This design was run with a modified .lib file in place of the original IHP SG13G2 PDK's. Gate delays, capacitances and power were changed (see the excerpt below), so these are not the results of the original IHP SG13G2. The PDK's .lef, .gds and wire RC files are unchanged.

<file path="config.mk">
export PLATFORM = ihp-sg13g2
export DESIGN_NAME = ps2_host_tx
export DESIGN_NICKNAME = d
export VERILOG_FILES = /design/src/rtl/ps2_host_tx.sv
export SDC_FILE = /design/constraint.sdc
export NUM_CORES = 1
export LEC_CHECK = 0
export BUFFER_PORTS_ARGS = -buffer_cell sg13g2_buf_2
export CAP_MARGIN = 25
export CORE_UTILIZATION = 35
export CTS_CLUSTER_DIAMETER = 60
export CTS_CLUSTER_SIZE = 8
export DETAILED_ROUTE_END_ITERATION = 10
export LIB_FILES = /design/modified/sg13g2_stdcell_typ_1p20V_25C.lib
export PLACE_DENSITY = 0.61
export SYNTH_ARGS = -nofsm -noshare
export SYNTH_HDL_FRONTEND = slang
export SYNTH_SLANG_ARGS = --single-unit
</file>
<file path="constraint.sdc">
create_clock -name clk -period 3 [get_ports clk]
set_input_delay 0 -clock clk [delete_from_list [all_inputs] [get_ports clk]]
set_output_delay 0 -clock clk [all_outputs]
set_load 0.05 [all_outputs]
</file>
<file path="src/rtl/ps2_host_tx.sv">
`timescale 1ns/1ps
// ps2_host_tx
// Sends one command byte from the host to a PS/2 device over the open-drain
// clock/data pair. The sequence is: inhibit the clock, request-to-send by
// driving the start bit, then shift out 8 data bits, odd parity and stop on
// device-generated falling edges. After that the device ack bit is sampled,
// and the block waits for both lines to be released.
//
// Ports
//   clk, rst          system clock (posedge), asynchronous active-high reset
//   tx_data/valid     byte to send; accepted when tx_valid && tx_ready
//   tx_ready          high only while idle
//   ps2_clk_in/_data_in   sensed line levels (asynchronous to clk)
//   ps2_clk_oe/_data_oe   1 = pull line low, 0 = release
//   busy              high whenever a transaction is in progress
//   done              one-cycle pulse at the end of every transaction
//   ack_ok, timeout   transaction status, valid with done, held until next accept
module ps2_host_tx #(
    parameter int INHIBIT_CYCLES = 5000,
    parameter int TIMEOUT_CYCLES = 1000000
) (
    input  logic       clk,
    input  logic       rst,
    input  logic [7:0] tx_data,
    input  logic       tx_valid,
    output logic       tx_ready,
    input  logic       ps2_clk_in,
    input  logic       ps2_data_in,
    output logic       ps2_clk_oe,
    output logic       ps2_data_oe,
    output logic       busy,
    output logic       done,
    output logic       ack_ok,
    output logic       timeout
);

    // One shared counter covers both the inhibit interval and the timeout.
    localparam int CNT_MAX = (INHIBIT_CYCLES > TIMEOUT_CYCLES) ? INHIBIT_CYCLES : TIMEOUT_CYCLES;
    localparam int CNT_W   = $clog2(CNT_MAX + 1);

    typedef enum logic [2:0] {
        S_IDLE,
        S_INHIBIT,
        S_REQ,
        S_SEND,
        S_ACK,
        S_WAIT_REL,
        S_DONE
    } state_t;

    state_t           state_q, state_d;
    logic [CNT_W-1:0] cnt_q, cnt_d;
    logic [3:0]       bit_cnt_q, bit_cnt_d;
    logic [9:0]       frame_q, frame_d;
    logic             data_oe_q, data_oe_d;
    logic             ack_ok_q, ack_ok_d;
    logic             timeout_q, timeout_d;
    logic [2:0]       clk_sync_q, clk_sync_d;
    logic [1:0]       data_sync_q, data_sync_d;

    logic ps2_fall;
    logic clk_synced;
    logic data_synced;

    assign ps2_fall    = clk_sync_q[2] & ~clk_sync_q[1];
    assign clk_synced  = clk_sync_q[1];
    assign data_synced = data_sync_q[1];

    assign ack_ok  = ack_ok_q;
    assign timeout = timeout_q;

    always_ff @(posedge clk or posedge rst) begin
        if (rst) begin
            state_q     <= S_IDLE;
            cnt_q       <= '0;
            bit_cnt_q   <= '0;
            frame_q     <= '0;
            data_oe_q   <= 1'b0;
            ack_ok_q    <= 1'b0;
            timeout_q   <= 1'b0;
            // Clock chain resets high so the first sample cannot look like a falling edge.
            clk_sync_q  <= 3'b111;
            data_sync_q <= 2'b00;
        end else begin
            state_q     <= state_d;
            cnt_q       <= cnt_d;
            bit_cnt_q   <= bit_cnt_d;
            frame_q     <= frame_d;
            data_oe_q   <= data_oe_d;
            ack_ok_q    <= ack_ok_d;
            timeout_q   <= timeout_d;
            clk_sync_q  <= clk_sync_d;
            data_sync_q <= data_sync_d;
        end
    end

    always_comb begin
        state_d     = state_q;
        cnt_d       = cnt_q;
        bit_cnt_d   = bit_cnt_q;
        frame_d     = frame_q;
        data_oe_d   = data_oe_q;
        ack_ok_d    = ack_ok_q;
        timeout_d   = timeout_q;
        clk_sync_d  = {clk_sync_q[1:0], ps2_clk_in};
        data_sync_d = {data_sync_q[0], ps2_data_in};

        tx_ready    = 1'b0;
        busy        = 1'b1;
        done        = 1'b0;
        ps2_clk_oe  = 1'b0;
        ps2_data_oe = 1'b0;

        unique case (state_q)
            S_IDLE: begin
                tx_ready = 1'b1;
                busy     = 1'b0;
                if (tx_valid) begin
                    // Frame is held LSB first: d0..d7, odd parity, stop.
                    frame_d   = {1'b1, ~^tx_data, tx_data};
                    ack_ok_d  = 1'b0;
                    timeout_d = 1'b0;
                    cnt_d     = '0;
                    state_d   = S_INHIBIT;
                end
            end

            S_INHIBIT: begin
                ps2_clk_oe = 1'b1;
                if (cnt_q == CNT_W'(INHIBIT_CYCLES - 1)) begin
                    cnt_d   = '0;
                    state_d = S_REQ;
                end else begin
                    cnt_d = cnt_q + CNT_W'(1);
                end
            end

            S_REQ: begin
                // Start bit: data pulled low while the clock is still held.
                ps2_clk_oe  = 1'b1;
                ps2_data_oe = 1'b1;
                cnt_d       = '0;
                bit_cnt_d   = '0;
                data_oe_d   = 1'b1;
                state_d     = S_SEND;
            end

            S_SEND: begin
                ps2_data_oe = data_oe_q;
                if (ps2_fall) begin
                    data_oe_d = ~frame_q[0];
                    frame_d   = {1'b0, frame_q[9:1]};
                    bit_cnt_d = bit_cnt_q + 4'd1;
                    // Tenth edge puts the stop bit (a release) on the line.
                    if (bit_cnt_q == 4'd9) begin
                        state_d = S_ACK;
                    end
                end
            end

            S_ACK: begin
                if (ps2_fall) begin
                    ack_ok_d = ~data_synced;
                    state_d  = S_WAIT_REL;
                end
            end

            S_WAIT_REL: begin
                if (clk_synced && data_synced) begin
                    state_d = S_DONE;
                end
            end

            S_DONE: begin
                done    = 1'b1;
                state_d = S_IDLE;
            end

            default: begin
                state_d = S_IDLE;
            end
        endcase

        // The timeout overrides whatever the device-driven phases decided.
        if (state_q == S_SEND || state_q == S_ACK || state_q == S_WAIT_REL) begin
            if (cnt_q == CNT_W'(TIMEOUT_CYCLES - 1)) begin
                state_d   = S_DONE;
                timeout_d = 1'b1;
                ack_ok_d  = 1'b0;
                data_oe_d = 1'b0;
            end else begin
                cnt_d = cnt_q + CNT_W'(1);
            end
        end
    end

endmodule

</file>
<file path="ihp-sg13g2_excerpts/config.mk">
# From ihp-sg13g2/config.mk (excerpt)
# The design's config.mk overrides what is set with ?=.
export DONT_USE_CELLS += \
sg13g2_lgcp_1 \
sg13g2_sighold \
sg13g2_slgcp_1 \
sg13g2_dfrbp_2
export IO_PLACER_V ?= Metal2
export IO_PLACER_H ?= Metal3
export MIN_ROUTING_LAYER    ?= Metal2
export MAX_ROUTING_LAYER    ?= Metal5
</file>
<file path="ihp-sg13g2_excerpts/tech.lef">
# From ihp-sg13g2/lef/sg13g2_tech.lef (excerpt)
LAYER Metal2
  TYPE ROUTING ;
  DIRECTION VERTICAL ;
  PITCH 0.48 ;
  WIDTH 0.20 ;
END Metal2
LAYER Metal3
  TYPE ROUTING ;
  DIRECTION HORIZONTAL ;
  PITCH 0.42 ;
  WIDTH 0.20 ;
END Metal3
LAYER Metal4
  TYPE ROUTING ;
  DIRECTION VERTICAL ;
  PITCH 0.48 ;
  WIDTH 0.20 ;
END Metal4
LAYER Metal5
  TYPE ROUTING ;
  DIRECTION HORIZONTAL ;
  PITCH 0.42 ;
  WIDTH 0.20 ;
END Metal5
# From ihp-sg13g2/lef/sg13g2_stdcell.lef (excerpt)
SITE CoreSite
  CLASS CORE ;
  SIZE 0.48 BY 3.78 ;
END CoreSite
</file>
<file path="ihp-sg13g2_excerpts/setRC.tcl">
# From ihp-sg13g2/setRC.tcl (excerpt)
# Resistance in kohm and capacitance in pF, per um of wire. Final timing uses extracted values instead.
set_layer_rc -layer Metal2 -resistance 2.53519E-03 -capacitance 1.69121E-04
set_layer_rc -layer Metal3 -resistance 1.54329E-03 -capacitance 1.82832E-04
set_layer_rc -layer Metal4 -resistance 6.31424E-04 -capacitance 1.66454E-04
set_layer_rc -layer Metal5 -resistance 6.84051E-04 -capacitance 8.57431E-05
set_wire_rc -signal -resistance 2.07259E-03 -capacitance 1.73072E-04
set_wire_rc -clock -resistance 2.48603E-03 -capacitance 1.44812E-04
</file>
<file path="ihp-sg13g2_excerpts/modified/cells.lib">
/* modified .lib: these are not the original PDK's values */
/* Excerpt of the modified library that the flow read. It holds, for a selection of cell families,
   the type with the most instances after synthesis (run 1). Some cells of the worst setup path
   after layout (run 1) are included. Delay tables are given for some arcs of that path, cut to the
   rows and columns near its slews and loads. Where several tables fit an arc's edges, the slowest
   sets its delay; tables that set no delay on this path are left out. The other tables are samples,
   cut to their first index points. Everything else is left out. */
/* /design/modified/sg13g2_stdcell_typ_1p20V_25C.lib (modified) */
library (sg13g2_stdcell_typ_1p20V_25C) {
  delay_model : table_lookup;
  capacitive_load_unit (1,pf);
  leakage_power_unit : "1pW";
  time_unit : "1ns";
  voltage_unit : "1V";
  nom_voltage : 1.2;
  power_lut_template (POWER_7x7ds1) {
    variable_1 : input_transition_time;
    variable_2 : total_output_net_capacitance;
  }
  lu_table_template (TIMING_DELAY_7x7ds1) {
    variable_1 : input_net_transition;
    variable_2 : total_output_net_capacitance;
  }
  power_lut_template (passive_POWER_7x1ds1) {
    variable_1 : input_transition_time;
  }
  cell (sg13g2_a21oi_1) {
    area : 9.072;
    cell_leakage_power : 67.5414;
    pin (Y) {
      direction : "output";
      function : "!((A1*A2)+B1)";
      timing () {
        related_pin : "B1";
        timing_sense : negative_unate;
        timing_type : combinational;
        when : "(A1 * !A2)";
        cell_rise (TIMING_DELAY_7x7ds1) {
          index_1 ("0.0186, 0.0966");
          index_2 ("0.0234, 0.039");
          values ( \
            "0.21168, 0.319467", \
            "0.253612, 0.361695" \
          );
        }
      }
    }
    pin (A1) {
      direction : "input";
      capacitance : 0.00235086;
    }
    pin (A2) {
      direction : "input";
      capacitance : 0.0023786;
    }
    pin (B1) {
      direction : "input";
      capacitance : 0.00224507;
    }
  }
  cell (sg13g2_and2_1) {
    area : 9.072;
    cell_leakage_power : 59.1723;
    pin (X) {
      direction : "output";
      function : "(A*B)";
      timing () {
        related_pin : "A";
        timing_sense : positive_unate;
        timing_type : combinational;
        cell_rise (TIMING_DELAY_7x7ds1) {
          index_1 ("0.0186, 0.0966");
          index_2 ("0.001, 0.0234, 0.039");
          values ( \
            "0.051712, 0.105364, 0.139452", \
            "0.07682, 0.131231, 0.16526" \
          );
        }
      }
    }
    pin (A) {
      direction : "input";
      capacitance : 0.00279682;
    }
    pin (B) {
      direction : "input";
      capacitance : 0.00278973;
    }
  }
  cell (sg13g2_buf_1) {
    area : 7.2576;
    cell_leakage_power : 78.3251;
    pin (X) {
      direction : "output";
      function : "A";
      timing () {
        related_pin : "A";
        timing_sense : positive_unate;
        timing_type : combinational;
        cell_fall (TIMING_DELAY_7x7ds1) {
          index_1 ("0.0186, 0.0966, 0.174");
          index_2 ("0.0234, 0.039");
          values ( \
            "0.0873917, 0.115647", \
            "0.11513, 0.143439", \
            "0.132406, 0.160803" \
          );
        }
      }
    }
    pin (A) {
      direction : "input";
      capacitance : 0.00224076;
    }
  }
  cell (sg13g2_dfrbpq_1) {
    area : 48.9888;
    cell_leakage_power : 331.835;
    pin (Q) {
      direction : "output";
      function : "IQ";
      timing () {
        related_pin : "CLK";
        timing_sense : non_unate;
        timing_type : rising_edge;
        cell_rise (TIMING_DELAY_7x7ds1) {
          index_1 ("0.0186, 0.0966, 0.174");
          index_2 ("0.001, 0.0234, 0.039, 0.0648");
          values ( \
            "0.203206, 0.288023, 0.344334, 0.437765", \
            "0.252048, 0.337613, 0.394074, 0.48704", \
            "0.285418, 0.370825, 0.427272, 0.520224" \
          );
        }
      }
    }
    pin (CLK) {
      direction : "input";
      capacitance : 0.00279738;
      internal_power () {
        rise_power (passive_POWER_7x1ds1) {
          index_1 ("0.0186, 0.0966");
          values ( \
            "0.00684902, 0.00660951" \
          );
        }
      }
    }
    pin (D) {
      direction : "input";
      capacitance : 0.00143382;
    }
    pin (RESET_B) {
      direction : "input";
      capacitance : 0.00513753;
    }
    ff (IQ,IQN) {
      clear : "RESET_B'";
      clocked_on : "CLK";
      next_state : "D";
    }
  }
  cell (sg13g2_inv_1) {
    area : 5.4432;
    cell_leakage_power : 27.0914;
    pin (Y) {
      direction : "output";
      function : "!(A)";
      timing () {
        related_pin : "A";
        timing_sense : negative_unate;
        timing_type : combinational;
        cell_rise (TIMING_DELAY_7x7ds1) {
          index_1 ("0.0186, 0.0966, 0.174");
          index_2 ("0.001, 0.0234");
          values ( \
            "0.0240607, 0.0993294", \
            "0.0466051, 0.149033", \
            "0.0578674, 0.188405" \
          );
        }
      }
    }
    pin (A) {
      direction : "input";
      capacitance : 0.00306817;
    }
  }
  cell (sg13g2_mux2_1) {
    area : 18.144;
    cell_leakage_power : 219.242;
    pin (X) {
      direction : "output";
      function : "(!S*A0)+(S*A1)";
      timing () {
        related_pin : "A0";
        timing_sense : positive_unate;
        timing_type : combinational;
        cell_rise (TIMING_DELAY_7x7ds1) {
          index_1 ("0.0186, 0.0966");
          index_2 ("0.001, 0.0234, 0.039");
          values ( \
            "0.0847611, 0.160528, 0.208152", \
            "0.122863, 0.198986, 0.246714" \
          );
        }
      }
      internal_power () {
        related_pin : "S";
        rise_power (POWER_7x7ds1) {
          index_1 ("0.0186, 0.0966");
          index_2 ("0.001, 0.0234");
          values ( \
            "0.00444762, 0.00463411", \
            "0.00440286, 0.0045799" \
          );
        }
      }
    }
    pin (A0) {
      direction : "input";
      capacitance : 0.00236347;
    }
    pin (A1) {
      direction : "input";
      capacitance : 0.00245192;
    }
    pin (S) {
      direction : "input";
      capacitance : 0.00429276;
    }
  }
  cell (sg13g2_nand2_1) {
    area : 7.2576;
    cell_leakage_power : 45.4975;
    pin (Y) {
      direction : "output";
      function : "!(A*B)";
    }
    pin (A) {
      direction : "input";
      capacitance : 0.00323224;
    }
    pin (B) {
      direction : "input";
      capacitance : 0.00333549;
    }
  }
  cell (sg13g2_nand3_1) {
    area : 9.072;
    pin (Y) {
      direction : "output";
      function : "!(A*B*C)";
      timing () {
        related_pin : "C";
        timing_sense : negative_unate;
        timing_type : combinational;
        cell_fall (TIMING_DELAY_7x7ds1) {
          index_1 ("0.3294, 0.6408");
          index_2 ("0.001, 0.0234");
          values ( \
            "0.128179, 0.307246", \
            "0.159878, 0.385185" \
          );
        }
      }
    }
    pin (A) {
      direction : "input";
      capacitance : 0.00322534;
    }
    pin (B) {
      direction : "input";
      capacitance : 0.00337063;
    }
    pin (C) {
      direction : "input";
      capacitance : 0.00333667;
    }
  }
  cell (sg13g2_nand4_1) {
    area : 10.8864;
    pin (Y) {
      direction : "output";
      function : "!(A*B*C*D)";
      timing () {
        related_pin : "A";
        timing_sense : negative_unate;
        timing_type : combinational;
        cell_fall (TIMING_DELAY_7x7ds1) {
          index_1 ("0.0966, 0.174");
          index_2 ("0.001, 0.0234");
          values ( \
            "0.0866152, 0.280281", \
            "0.105771, 0.314855" \
          );
        }
      }
    }
    pin (A) {
      direction : "input";
      capacitance : 0.00321555;
    }
    pin (B) {
      direction : "input";
      capacitance : 0.00337158;
    }
    pin (C) {
      direction : "input";
      capacitance : 0.00339256;
    }
    pin (D) {
      direction : "input";
      capacitance : 0.00335926;
    }
  }
  cell (sg13g2_nor2_1) {
    area : 7.2576;
    cell_leakage_power : 45.6079;
    pin (Y) {
      direction : "output";
      function : "!(A+B)";
    }
    pin (A) {
      direction : "input";
      capacitance : 0.00276702;
    }
    pin (B) {
      direction : "input";
      capacitance : 0.00265634;
    }
  }
  cell (sg13g2_nor4_1) {
    area : 10.8864;
    pin (Y) {
      direction : "output";
      function : "!(A+B+C+D)";
      timing () {
        related_pin : "D";
        timing_sense : negative_unate;
        timing_type : combinational;
        cell_rise (TIMING_DELAY_7x7ds1) {
          index_1 ("0.0966, 0.174, 0.3294");
          index_2 ("0.001, 0.0234, 0.039");
          values ( \
            "0.124463, 0.476008, 0.715553", \
            "0.149158, 0.511241, 0.750582", \
            "0.184898, 0.586214, 0.827072" \
          );
        }
      }
    }
    pin (A) {
      direction : "input";
      capacitance : 0.00271794;
    }
    pin (B) {
      direction : "input";
      capacitance : 0.00273273;
    }
    pin (C) {
      direction : "input";
      capacitance : 0.00270482;
    }
    pin (D) {
      direction : "input";
      capacitance : 0.00257766;
    }
  }
  cell (sg13g2_o21ai_1) {
    area : 9.072;
    cell_leakage_power : 63.32;
    pin (Y) {
      direction : "output";
      function : "!((A1+A2)*B1)";
      timing () {
        related_pin : "B1";
        timing_sense : negative_unate;
        timing_type : combinational;
        when : "(!A1 * A2)";
        cell_rise (TIMING_DELAY_7x7ds1) {
          index_1 ("0.0966, 0.174");
          index_2 ("0.001, 0.0234");
          values ( \
            "0.0539914, 0.159036", \
            "0.0675133, 0.198126" \
          );
        }
      }
      internal_power () {
        related_pin : "B1";
        rise_power (POWER_7x7ds1) {
          index_1 ("0.0186, 0.0966, 0.174");
          index_2 ("0.001, 0.0234, 0.039");
          values ( \
            "0.00131187, 0.00170969, 0.00170378", \
            "0.00119306, 0.00152686, 0.00155704", \
            "0.00130792, 0.0014148, 0.00152043" \
          );
        }
      }
    }
    pin (A1) {
      direction : "input";
      capacitance : 0.00269724;
    }
    pin (A2) {
      direction : "input";
      capacitance : 0.00267248;
    }
    pin (B1) {
      direction : "input";
      capacitance : 0.0025677;
    }
  }
  cell (sg13g2_or2_1) {
    area : 9.072;
    cell_leakage_power : 70.0859;
    pin (X) {
      direction : "output";
      function : "(A+B)";
      timing () {
        related_pin : "A";
        timing_sense : positive_unate;
        timing_type : combinational;
        cell_rise (TIMING_DELAY_7x7ds1) {
          index_1 ("0.0186, 0.0966");
          index_2 ("0.001, 0.0234");
          values ( \
            "0.065949, 0.143139", \
            "0.109431, 0.187233" \
          );
        }
      }
    }
    pin (A) {
      direction : "input";
      capacitance : 0.00271563;
    }
    pin (B) {
      direction : "input";
      capacitance : 0.00252683;
    }
  }
  cell (sg13g2_xnor2_1) {
    area : 14.5152;
    cell_leakage_power : 116.86;
    pin (Y) {
      direction : "output";
      function : "!(A^B)";
      timing () {
        related_pin : "A";
        timing_sense : non_unate;
        timing_type : combinational;
        cell_rise (TIMING_DELAY_7x7ds1) {
          index_1 ("0.0186, 0.0966");
          index_2 ("0.001, 0.0234");
          values ( \
            "0.0810502, 0.277758", \
            "0.122087, 0.325689" \
          );
        }
      }
    }
    pin (A) {
      direction : "input";
      capacitance : 0.00635262;
    }
    pin (B) {
      direction : "input";
      capacitance : 0.00574979;
    }
  }
}
</file>
Results with the modified .lib:
[Word-level counts from Yosys, hierarchy flattened]
Index checks and enable logic that the tools add are counted.
Word-level totals
  input port bits: 13
  flip-flop bits (word level): 45
  output and inout bits: 7
  word-level logic and storage cells: 73
Cells by class
  reduce and logical (&&, ||, !) cells: 10
  add/sub/neg operators: 2
  mux-type cells: 37
  bitwise logic cells: 4
  equality and inequality tests: 11
Operator list (count)
  $mux W20: 4
  $pmux W20 S3: 1
  $mux W3: 8
  $add A20 B1 Y20 const B: 1
  $eq A20 B13 Y1 const B: 1
  $eq A20 B20 Y1 const B: 1
  $mux W10: 2
  $pmux W10 S2: 1
  $pmux W3 S6: 1
  $mux W1: 15
  $eq A3 B3 Y1 const B: 3
  $pmux W4 S2: 1
  $reduce_xnor A8 Y1: 1
  $eq A3 B2 Y1 const B: 2
  $pmux W1 S2: 3
  $add A4 B1 Y4 const B: 1
  $eq A4 B4 Y1 const B: 1
  $mux W4: 1
  $ne A2 B2 Y1 const B: 2
  $reduce_bool A2 Y1: 2
  $eq A3 B1 Y1 const B: 1
  $logic_not A3 Y1: 1
  $not A1 Y1: 3
  $reduce_and A3 Y1: 1
  other kinds (5): 6

[Depth between registers and ports, before layout]
Gate-level depths: netlist (run 1).
  word-level depth: 6
  mapped depth: 9
  mapped depth without buffers: 8

[Worst setup path before layout (run 1)]
No wires, ideal clock.
  path kind: register to register
  from: register state_q[2]
  to: register cnt_q[8]
  required time: 2.831 ns
  setup slack: 1.195 ns
  library setup time: 0.169 ns
  path buffers: 0
  cell stages (with the launch flop): 9
  period minus slack after synthesis: 1.805 ns
  arrival: 1.636 ns
  path through: dfrbpq_1 -> nor2_1 -> nand2_1 -> inv_1 -> nor2b_1 -> inv_1 -> nand2_2 -> a21oi_1 -> o21ai_1
On the way
  longest elaborated chain between the ends: 4
  elaborated cells between the ends (all ways): 11
  those cells by class: eq/ne (5); mux (3); reduce/logical (3)
Ends and longest elaborated chain
  from (decl): line 51  | state_t state_q, state_d;
  from (signal assigned): line 85  | state_q <= state_d;
  $eq A3 B2 Y1, or another cell as far along: line 114  | unique case (state_q)
  $pmux W20 S3 or $logic_or A1 B1 Y1 (tied branches): line 114, 185
  $mux W20 or $logic_or A1 B1 Y1 (tied branches): line 186, 185
  $mux W20 (*): line 185  | if (state_q == S_SEND || state_q == S_ACK || state_q == S_WAIT_REL) begin
  named net cnt_d[8]: line 52  | logic [CNT_W-1:0] cnt_q, cnt_d;
  to (signal assigned): line 86  | cnt_q <= cnt_d;
  to (decl): line 52
Mark *: on every way through the listed nets, which the timed path passes. The rest lies on a longest branch.
A chain may end at the register's enable or synchronous reset.

[Worst setup path after layout (run 1)]
  from: register cnt_q[16]
  to: register cnt_q[3]
On the way
  longest elaborated chain between the ends: 5
  elaborated cells between the ends (all ways): 6
  those cells by class: eq/ne (2); mux (4)
Ends and longest elaborated chain
  $eq A20 B13 Y1: line 130  | if (cnt_q == CNT_W'(INHIBIT_CYCLES - 1)) begin
  $mux W20: line 130
  $pmux W20 S3: line 114
  $mux W20: line 186  | if (cnt_q == CNT_W'(TIMEOUT_CYCLES - 1)) begin
  $mux W20 (*): line 185
  named net cnt_d[3]: line 52
Marks and branches as above.

[Use of the excerpt's cells after synthesis (run 1)]
Cells by type
  dfrbpq_1: count 45, total area 2204.5 µm²
  o21ai_1: count 29, total area 263.1 µm²
  a21oi_1: count 27, total area 244.9 µm²
  nand2_1: count 23, total area 166.9 µm²
  mux2_1: count 20, total area 362.9 µm²
  inv_1: count 19, total area 103.4 µm²
  nand4_1: count 12, total area 130.6 µm²
  nand3_1: count 11, total area 99.8 µm²
  nor2_1: count 11, total area 79.8 µm²
  xnor2_1: count 8, total area 116.1 µm²
  buf_1: count 8, total area 58.1 µm²
  and2_1: count 6, total area 54.4 µm²
  or2_1: count 5, total area 45.4 µm²
  nor4_1: count 3, total area 32.7 µm²
  other types (17): count 67, total area 772.6 µm²
  all cells: count 294, total area 4735.3 µm²

[Worst setup path after layout (run 1), arc by arc]
With extracted wires. A load is pins plus wire; the timer also models wire resistance, so a delay can differ from the table's value at that load.
Launch
  path kind: register to register
  launch clock arrival: 0.1795 ns
Arcs
  dfrbpq_1: pins CLK -> Q, edge in and out rise -> rise, input wire delay 0.0000 ns, input transition 0.0335 ns, output load 0.0314 pF, arc delay 0.3263 ns, output arrival 0.5058 ns
  nand4_1: pins A -> Y, edge in and out rise -> fall, input wire delay 0.0003 ns, input transition 0.1727 ns, output load 0.0039 pF, arc delay 0.1326 ns, output arrival 0.6387 ns
  nor4_1: pins D -> Y, edge in and out fall -> rise, input wire delay 0.0000 ns, input transition 0.1062 ns, output load 0.0130 pF, arc delay 0.3172 ns, output arrival 0.9560 ns
  nand3_1: pins C -> Y, edge in and out rise -> fall, input wire delay 0.0003 ns, input transition 0.3523 ns, output load 0.0072 pF, arc delay 0.1811 ns, output arrival 1.1374 ns
  buf_1: pins A -> X, edge in and out fall -> fall, input wire delay 0.0001 ns, input transition 0.1139 ns, output load 0.0366 pF, arc delay 0.1427 ns, output arrival 1.2802 ns
  a21oi_1: pins B1 -> Y, edge in and out fall -> rise, input wire delay 0.0003 ns, input transition 0.0964 ns, output load 0.0362 pF, arc delay 0.3419 ns, output arrival 1.6223 ns
  a21oi_1: pins B1 -> Y, edge in and out rise -> fall, input wire delay 0.0003 ns, input transition 0.3810 ns, output load 0.0045 pF, arc delay 0.1146 ns, output arrival 1.7373 ns
  o21ai_1: pins B1 -> Y, edge in and out fall -> rise, input wire delay 0.0000 ns, input transition 0.1113 ns, output load 0.0027 pF, arc delay 0.0648 ns, output arrival 1.8021 ns
At the end point
  arrival: 1.8021 ns
  required time: 3.0192 ns
  setup slack: 1.2171 ns

Results with the modified .lib:
==> results.ini, run 1 <==
[synth]
synthMuxAreaShare_pct=7.66
synthCells=294
syn-cell-area_um2=4740
ys_types=31
yosysSeqAreaShare_pct=46.6
synth-simple-area-share_pct=22.7
ys_ff_latch=45
netlist_top_cells_count=45 x dfrbpq_1, 29 x o21ai_1, 27 x a21oi_1, 23 x nand2_1, 20 x mux2_1
synth_compound_area_share_pct=15.7
synth_comb_area_leader=simple AND/OR/NAND/NOR gates
syn_area_per_cell_um2=16.1
synthFlopType=dfrbpq_1
ys_warn_count=1
synthTopCellsByArea=dfrbpq_1 47%, mux2_1 7.7%, o21ai_1 5.6%, a21oi_1 5.2%, nand2_1 3.5%
synth_xor_area_share_pct=2.45
synth.largest_area_cell=dfrbpq_1
synth.most_common_cell=dfrbpq_1
yosysTopAreaCellShare_pct=46.6
synthesis.nets=307

[power]
pwr-share-clk_pct=21.9
leakage_nw=347
swShare_pct=28.5
p_per_area_nw_per_um2=203
intPower_w=0.000742
p_sw_w=0.000295
comb_power_share_pct=14.7
peakVddDrop_mv=2.04
seq_power_share_pct=63.3

[cells_and_area]
fillCellCount=833
nets=349
diodes=0
drive_gt1_share_pct=9.79
syn_to_final_growth_pct=8.08
post-route-util_pct=39.0

[route]
first_pass_iters=4
vias=2250
avgViaCountPerCell=6.68
wl_per_cell_um=24.7
wl_metal3_um=3730
wl_metal2_um=4340
drt_iter0_markers=135
maxUsedRoutingLayer=Metal4
drc=0
routed_wl_um=8340
drt.antenna.violating_nets=0
metal4RoutedLength_um=273

[worst_setup_path]
path_class=reg2reg
r2r_cells=7
crit_path_end_kind=flip-flop
cp_max_fo=8
reg2reg_from=cnt_q[16]$_DFF_PP0_
r2r-end=cnt_q[3]$_DFF_PP0_
worstSetupStartpointType=flip-flop
crit_required_ps=3020
worst_ep_arrival_time_ps=1800
reg2reg_setup_slack_ps=1220

[grt]
antenna_found_initial=0
grt_pass1_vias=2342
grt_first_pass_wirelength_um=14200
grt_max_degree=9
grt-ovfl-total=0
grt_usage_pct=5.23

[clocking]
cts_buffers=9
cts.root.buffer_cell=buf_4
clock_latency_ps=190
numClockSinks=45
cts_tree=done
cts.path.max_buffers=2
clkTransAtPathRegs_ps=40
htreeDepth=3

[floorplanning]
initial_core_util_pct=36.1
num_tap_cells=0
die_h_um=151
std_cell_rows=30
design.core.area_um2=13100
pin_count=20
die_w_um=151
die_area_um2=22900

[timing]
finalSetupViolations=0
fin_tns_setup_ps=0
whs_ps=61.2
slew_headroom_pct=84.8
clock.fmax_mhz=561
finClkSkew_ps=6.15
period_needed_ps=1780
fin_crit_sh_pct=59.4
rsz0062_at_grt=no
drv_slew=0
worst_pin_slew_ps=381
drv_fanout=0
finalHoldViolCount=0

[place]
gp_congestion=0.462
io_buffers=19
dp_hpwl_um=6260

[hold_path]
holdCritPathClass=in2async

[run]
cap_violations=0

[outcome]
status=completed

## layout make-up
type	instances	area, um^2	area share, %
multi-input cells	218	2300	44.9
flip-flops and latches	45	2200	43.1
repair buffers	43	365	7.13
clock buffers	9	131	2.55
inverters	19	103	2.02
clock inverters	3	16.3	0.319
## power groups by stage
stage / Combinational [W] / Sequential, W / Clock, W
floorplan: 0.000124 / 0.000643 / 0
global placement: 0.000149 / 0.000661 / 0
global route: 0.000181 / 0.000671 / 0.000256
detailed placement: 0.000151 / 0.000663 / 0
CTS: 0.000153 / 0.000658 / 0.000234
finish: 0.000153 / 0.000657 / 0.000228
## metal layers
metal / vias to the layer above / track usage (%)
Metal4: 0 / 0.256
Metal1: 1160 / -
Metal5: - / 0
Metal3: 60 / 8.35
Metal2: 1030 / 12.9
## timing repair
item / in CTS / in global routing
endpoints found under the hold margin: 2 / 0
hold buffers: 2 / 0
resized for setup: 0 / 0
setup buffers: 0 / 0
## stage by stage
step | cells | setup WS, ps | power, W | instance area, um^2
after floorplan | 294 | 1190 | 0.000767 | 4740
after global placement | 323 | 1220 | 0.000810 | 4940
after detailed placement | 323 | 1210 | 0.000814 | 4940
after CTS | 337 | 1210 | 0.00105 | 5120
after global routing | 337 | 989 | 0.00111 | 5120
final | 337 | 1220 | 0.00104 | 5120
## worst max-delay path, stage by stage (launching register included)
cell	delay (ps)
dfrbpq_1	330
nand4_1	130
nor4_1	320
nand3_1	180
buf_1	140
a21oi_1	340
a21oi_1	110
o21ai_1	60
## layout by cell type (no fill, tap or decap), types with 8 or more instances in the layout
master / synthesis / final
nand4_1: 12 / 12
nor2b_1: 9 / 9
mux2_1: 20 / 20
nor2_1: 11 / 11
buf_2: 1 / 19
a22oi_1: 8 / 8
nand2_1: 23 / 23
a21oi_1: 27 / 27
dfrbpq_1: 45 / 45
nand2b_1: 16 / 16
buf_1: 8 / 22
o21ai_1: 29 / 29
xnor2_1: 8 / 8
nand3_1: 11 / 11
inv_1: 19 / 22
buf_4: 1 / 9
## worst max path at each step
| stage | endpoint | cells after the start | slack [ps] | from |
|---|---|---|---|---|
| global route | cnt_q[3]$_DFF_PP0_ | 7 | 990 | cnt_q[16]$_DFF_PP0_ |
| global placement | cnt_q[19]$_DFF_PP0_ | 6 | 1220 | cnt_q[16]$_DFF_PP0_ |
| floorplan | cnt_q[8]$_DFF_PP0_ | 8 | 1190 | state_q[2]$_DFF_PP0_ |
| finish | cnt_q[3]$_DFF_PP0_ | 7 | 1220 | cnt_q[16]$_DFF_PP0_ |
| detailed placement | cnt_q[3]$_DFF_PP0_ | 7 | 1210 | cnt_q[16]$_DFF_PP0_ |
| CTS | cnt_q[19]$_DFF_PP0_ | 6 | 1210 | cnt_q[16]$_DFF_PP0_ |
## sequential cells by signal, indices dropped and copies added (netlist names)
signal and cells:
bit_cnt_q 4, state_q 3, ack_ok 1, clk_sync_q 3
cnt_q 20, frame_q 10, timeout 1, data_oe_q 1
data_sync_q 2
## logic make-up (layout without fill, tap and decap cells)
group / count (synthesis) / after routing
buf+inv: 31 / 74
simple gates: 115 / 115
xor+xnor: 8 / 8
mux: 20 / 20
compound gates: 75 / 75
flops: 45 / 45
(Power assumes the default switching activity.)
==> inputs of run 2 (changes only) <==
- PLACE_DENSITY: 0.61 -> 0.63
- clock period: 3 -> 1.5 ns (I/O delays scaled with it)
Results with the modified .lib:
==> run 2 against run 1 <==
Compared with the run above: global-route usage fell by 0.094 points; final cell count rose by 11%; register-to-register slack got worse by 1100 ps; non-clock buffer count rose by 36; design area rose by 6.3%; combinational power rose by 120%; setup slack got worse by 1100 ps; flip-flop and latch count did not move; clock skew fell by 2.7 ps; via count rose by 3.2%; critical endpoint is now cnt_q[13]$_DFF_PP0_; largest cell class unchanged.
==> results.ini, run 2 (same netlist as run 1, synthesis figures left out) <==
[worst_setup_path]
cp_cell_sequence=nand4_1, buf_1, nor3_2, buf_1, buf_1, and3_1, a21oi_1, o21ai_1, o21ai_1
slowest_delay_ps=280  ; -60 ps
crit_required_ps=1530  ; -1490 ps
crit_path_top_delay_cell=dfrbpq_1
r2r_cells=9  ; +2
cpMostUsedCell=buf_1
path_class=reg2reg
worst_ep_arrival_time_ps=1440  ; -360 ps
crit_path_end_kind=flip-flop
cp_max_fo=7  ; -1
worstSetupStartpointType=flip-flop

[cells_and_area]
multiInputGateArea_um2=2330  ; +1.3%
post-route-util_pct=41.5  ; +2.5 points
most-common-layout-cells=50 x buf_1, 39 x dfrbpq_1, 29 x o21ai_1
syn_to_final_growth_pct=14.9
fillCellCount=828  ; -0.60%
nets=385  ; +10%
drive_gt1_share_pct=14.2  ; +4.4 points
largest_reg_flops=20  ; unchanged
diodes=0  ; unchanged
top_regs=cnt_q (20), frame_q (10), bit_cnt_q (4)
ff_latch_area_um2=2220  ; +0.49%
largest-register=cnt_q
final_common_cell=buf_1
final_cells=373  ; +11%

[clocking]
numClockSinks=45  ; unchanged
clock_latency_ps=180  ; about the same
clkTransAtPathRegs_ps=40  ; about the same
htreeDepth=3  ; unchanged
cts_buffers=9  ; unchanged
cts_tree=done
cts.root.buffer_cell=buf_4
cts.path.max_buffers=2  ; unchanged

[route]
vias=2321  ; +3.2%
wl_metal2_um=4420  ; +2.0%
drt_iter0_markers=137  ; +1.5%
drc=0  ; unchanged
routed_wl_um=8530  ; +2.3%
metal4RoutedLength_um=251  ; -8.1%
wl_metal3_um=3860  ; +3.5%
wl_per_cell_um=22.9  ; -7.6%
first_pass_iters=4  ; unchanged
avgViaCountPerCell=6.22  ; -6.8%
drt.antenna.violating_nets=0  ; unchanged

[power]
p_per_area_nw_per_um2=384  ; +90%
peakVddDrop_mv=7.53  ; +270%
leakage_nw=334  ; -3.8%
total_power_w=0.00209  ; +100%

[outcome]
status=completed

[grt]
grt_first_pass_wirelength_um=13800  ; -2.4%
grt_max_degree=9  ; unchanged
grt_pass1_vias=2271  ; -3.0%
grt_usage_pct=5.13  ; -0.094 points
grt-ovfl-total=0  ; unchanged
antenna_found_initial=0  ; unchanged

[place]
io_buffers=19  ; unchanged
gp_congestion=0.472  ; +2.3%
dp_cells=349  ; +8.0%
dp_hpwl_um=6580  ; +5.1%

[timing]
clock.fmax_mhz=711  ; +27%
slew_headroom_pct=89.2  ; +4.4 points
finalSetupViolations=0  ; unchanged
fin_crit_sh_pct=93.8  ; +34 points
finalHoldViolCount=0  ; unchanged
whs_ps=127  ; +65.9 ps
fin_tns_setup_ps=0  ; unchanged
period_needed_ps=1410  ; -376 ps
finClkSkew_ps=3.43  ; -2.72 ps
drv_fanout=0  ; unchanged
rsz0062_at_grt=yes
drv_slew=0  ; unchanged
worst_pin_slew_ps=270  ; -111 ps

[floorplanning]
num_tap_cells=0  ; unchanged
initial_core_util_pct=36.1  ; unchanged
std_cell_rows=30  ; unchanged
design.core.area_um2=13100  ; unchanged
die_area_um2=22900  ; unchanged
die_h_um=151  ; unchanged
die_w_um=151  ; unchanged
pin_count=20  ; unchanged

[hold_path]
whs_path_depth=3
holdCritPathClass=in2reg

[run]
cap_violations=0  ; unchanged

[run 2: changes by cell type in the layout (fill, tap and decap cells not counted), sizes merged]
cell,previous run,this run
buf,50,86
[run 2: final timing paths]
path | startpoint | to | slack, ps
min | tx_data[3] | frame_q[3]$_DFFE_PP0P_ | 130
min reg2reg | clk_sync_q[0]$_DFF_PP1_ | clk_sync_q[1]$_DFF_PP1_ | 250
max | cnt_q[3]$_DFF_PP0_ | cnt_q[13]$_DFF_PP0_ | 90
min in group asynchronous | rst | state_q[2]$_DFF_PP0_ | 300
max in group asynchronous | rst | cnt_q[6]$_DFF_PP0_ | 910
max reg2reg | cnt_q[3]$_DFF_PP0_ | cnt_q[13]$_DFF_PP0_ | 90
[run 2: metal layers]
metal	share of wire, %	track usage, %
Metal2	52	12.3
Metal3	45	8.56
Metal4	2.9	0.0986
Metal5	0	0
[run 2: repair_timing]
| action | 4_1_cts | 5_1_grt |
|---|---|---|
| pin swaps | 0 | 10 |
| gates cloned | 0 | 0 |
| hold buffers | 2 | 0 |
| setup buffers | 0 | 10 |
| resized for setup | 1 | 13 |
| endpoints found under the setup margin | 1 | 23 |
| hold endpoints to repair | 2 | 0 |
[run 2: worst max-delay path: cells and delay by family (launching register included)]
kind / cells / cell delay (ps)
flip-flops: 1 / 280
AO/OA/AOI/OAI: 3 / 240
AND/OR/NAND/NOR: 3 / 390
buffers and inverters: 3 / 350
[run 2: power breakdown]
| group | total, W | switching (W) | internal, W |
|---|---|---|---|
| clock network | 0.000437 | 0.000263 | 0.000173 |
| logic | 0.000342 | 0.000206 | 0.000137 |
| registers | 0.00131 | 0.000117 | 0.00119 |
| total | 0.00209 | 0.000585 | 0.00150 |
[run 2: area by class of cell]
| cell class | count | area share (%) |
|---|---|---|
| multi-input combinational | 218 | 42.8 |
| sequential | 45 | 40.7 |
| timing repair buffer | 79 | 11.8 |
| clock inverter | 3 | 0.300 |
| inverter | 19 | 2.03 |
| clock buffer | 9 | 2.40 |
[run 2: through the flow]
step	instance area [um^2]	worst slack, ps
after floorplan	4740	39.0
after global placement	5140	48.7
after detailed placement	5140	19.6
after CTS	5330	36.5
after global routing	5440	-32.7
final	5440	92.8
==> inputs of run 3 (changes only) <==
- BUFFER_PORTS_ARGS: -buffer_cell sg13g2_buf_2 -> not set
- CORE_UTILIZATION: 35 -> 56
- DONT_BUFFER_PORTS: not set -> 1
- PLACE_DENSITY: 0.63 -> 0.86
Results with the modified .lib:
==> run 3 against run 2 <==
Compared with the run above: first-iteration DRC count is 7.3% lower; setup slack got worse by 7.4 ps; die area fell by 30%; combinational power is 8.8% higher; non-clock buffer count fell by 12; count of clock-buffer cells in the layout unchanged; sequential power is essentially flat; critical path type unchanged; largest cell class unchanged; highest routed layer is now Metal5.
==> results.ini, run 3 (same netlist as run 1, synthesis figures left out) <==
[cells_and_area]
syn_to_final_growth_pct=11.9
final_common_cell=buf_1
multiInputGateArea_um2=2320  ; -0.55%
fillCellCount=372  ; -55%
largest_reg_flops=20  ; unchanged
post-route-util_pct=66.5  ; +25 points
nets=373  ; -3.1%
postLayoutCellArea_um2=5300  ; -2.7%
most-common-layout-cells=61 x buf_1, 43 x dfrbpq_1, 29 x o21ai_1
ff_latch_area_um2=2210  ; -0.33%
drive_gt1_share_pct=6.65  ; -7.6 points
diodes=0  ; unchanged
largest-register=cnt_q
top_regs=cnt_q (20), frame_q (10), bit_cnt_q (4)
final_cells=361  ; -3.2%

[worst_setup_path]
crit_required_ps=1520  ; about the same
cpLargestDelayFamily=simple AND/OR/NAND/NOR gates
cp.buffers_inverters=3  ; unchanged
cp_max_fo=4  ; -3
crit_path_end_kind=flip-flop
cp_cell_sequence=nand2b_1, nor4_2, buf_1, nand4_1, a22oi_1, buf_1, buf_1, a21oi_1, nand2b_1
worstSetupStartpointType=flip-flop
r2r_cells=9  ; unchanged
crit_path_top_delay_cell=dfrbpq_2
cpMostUsedCell=buf_1
crit_cells=9  ; unchanged
slowest_delay_ps=260  ; -20 ps
worst_ep_arrival_time_ps=1430  ; about the same
path_class=reg2reg

[place]
gp_congestion=0.484  ; +2.4%
place_area_um2=5060  ; -1.7%
dp_cells=342  ; -2.0%
dp_hpwl_um=6430  ; -2.2%
io_buffers=0  ; -19

[timing]
finalSetupViolations=0  ; unchanged
finClkSkew_ps=4.12  ; +0.692 ps
drv_fanout=0  ; unchanged
period_needed_ps=1410  ; +7.37 ps
fin_tns_setup_ps=0  ; unchanged
slew_headroom_pct=87.3  ; -1.9 points
drv_slew=0  ; unchanged
clock.fmax_mhz=707  ; -0.52%
worst_pin_slew_ps=319  ; +48.8 ps
whs_ps=69.5  ; -57.6 ps
finalHoldViolCount=0  ; unchanged
fin_crit_sh_pct=94.3  ; +0.49 points

[grt]
grt_max_degree=9  ; unchanged
grt_pass1_vias=2323  ; +2.3%
grt_usage_pct=7.67  ; +2.5 points
antenna_found_initial=0  ; unchanged
grt_first_pass_wirelength_um=13900  ; +0.84%
grt-ovfl-total=0  ; unchanged

[clocking]
cts_tree=done
clkTransAtPathRegs_ps=40  ; about the same
numClockSinks=45  ; unchanged
cts.root.buffer_cell=buf_4
cts_buffers=9  ; unchanged
clock_latency_ps=180  ; about the same
cts.path.max_buffers=2  ; unchanged
htreeDepth=3  ; unchanged

[floorplanning]
num_tap_cells=0  ; unchanged
design.core.area_um2=7970  ; -39%
pin_count=20  ; unchanged
std_cell_rows=23  ; -23%
die_w_um=127  ; -16%
die_h_um=127  ; -16%
initial_core_util_pct=59.4  ; +23 points
die_area_um2=16100  ; -30%

[route]
avgViaCountPerCell=6.46  ; +3.8%
drc=0  ; unchanged
vias=2331  ; +0.43%
routed_wl_um=8460  ; -0.81%
first_pass_iters=4  ; unchanged
drt_iter0_markers=127  ; -7.3%
wl_per_cell_um=23.4  ; +2.5%
drt.antenna.violating_nets=0  ; unchanged

[power]
peakVddDrop_mv=6.07  ; -19%
p_per_area_nw_per_um2=397  ; +3.4%
leakage_nw=131  ; -61%

[hold_path]
whs_path_depth=2  ; -1
holdCritPathClass=in2reg

[run]
cap_violations=0  ; unchanged

[outcome]
status=completed

## run 3: stage by stage
step	setup WS, ps	total power, W
after floorplan	39.0	0.00153
after global placement	57.0	0.00162
after detailed placement	-5.51	0.00165
after CTS	75.4	0.00211
after global routing	-5.99	0.00224
final	85.4	0.00210
## run 3: final timing paths
path / start / end / slack [ps]
min in group asynchronous: rst / frame_q[1]$_DFFE_PP0P_ / 140
worst max register to register: cnt_q[12]$_DFF_PP0_ / cnt_q[14]$_DFF_PP0_ / 90
max in group asynchronous: rst / cnt_q[13]$_DFF_PP0_ / 940
worst max-delay path: cnt_q[12]$_DFF_PP0_ / cnt_q[14]$_DFF_PP0_ / 90
worst min register to register: clk_sync_q[0]$_DFF_PP1_ / clk_sync_q[1]$_DFF_PP1_ / 260
worst min-delay path: tx_data[4] / frame_q[4]$_DFFE_PP0P_ / 70
## run 3: report_power, final
group,total (W),switching [W],internal [W]
clock,0.000438,0.000264,0.000174
sequential,0.00129,0.000105,0.00119
combinational,0.000372,0.000237,0.000135
## run 3: what timing repair did
item,in CTS,in global routing
pin swaps,1,3
hold endpoints to repair,2,0
hold buffers,2,0
resized for setup,0,6
endpoints found under the setup margin,4,16
setup buffers,1,4
## run 3: cell type report
type / count / area share [%]
Clock buffer: 9 / 2.47
Clock inverter: 3 / 0.308
Inverter: 19 / 2.05
Multi-Input combinational cell: 218 / 43.7
Sequential cell: 45 / 41.7
Timing Repair Buffer: 67 / 9.76
## run 3: routing by layer
metal | GRT usage, % | up-vias | wire length [um]
Metal1 | - | 1207 | -
Metal2 | 19.7 | 1072 | 4410
Metal3 | 11.9 | 50 | 3820
Metal4 | 0 | 2 | 206
Metal5 | 0 | - | 25
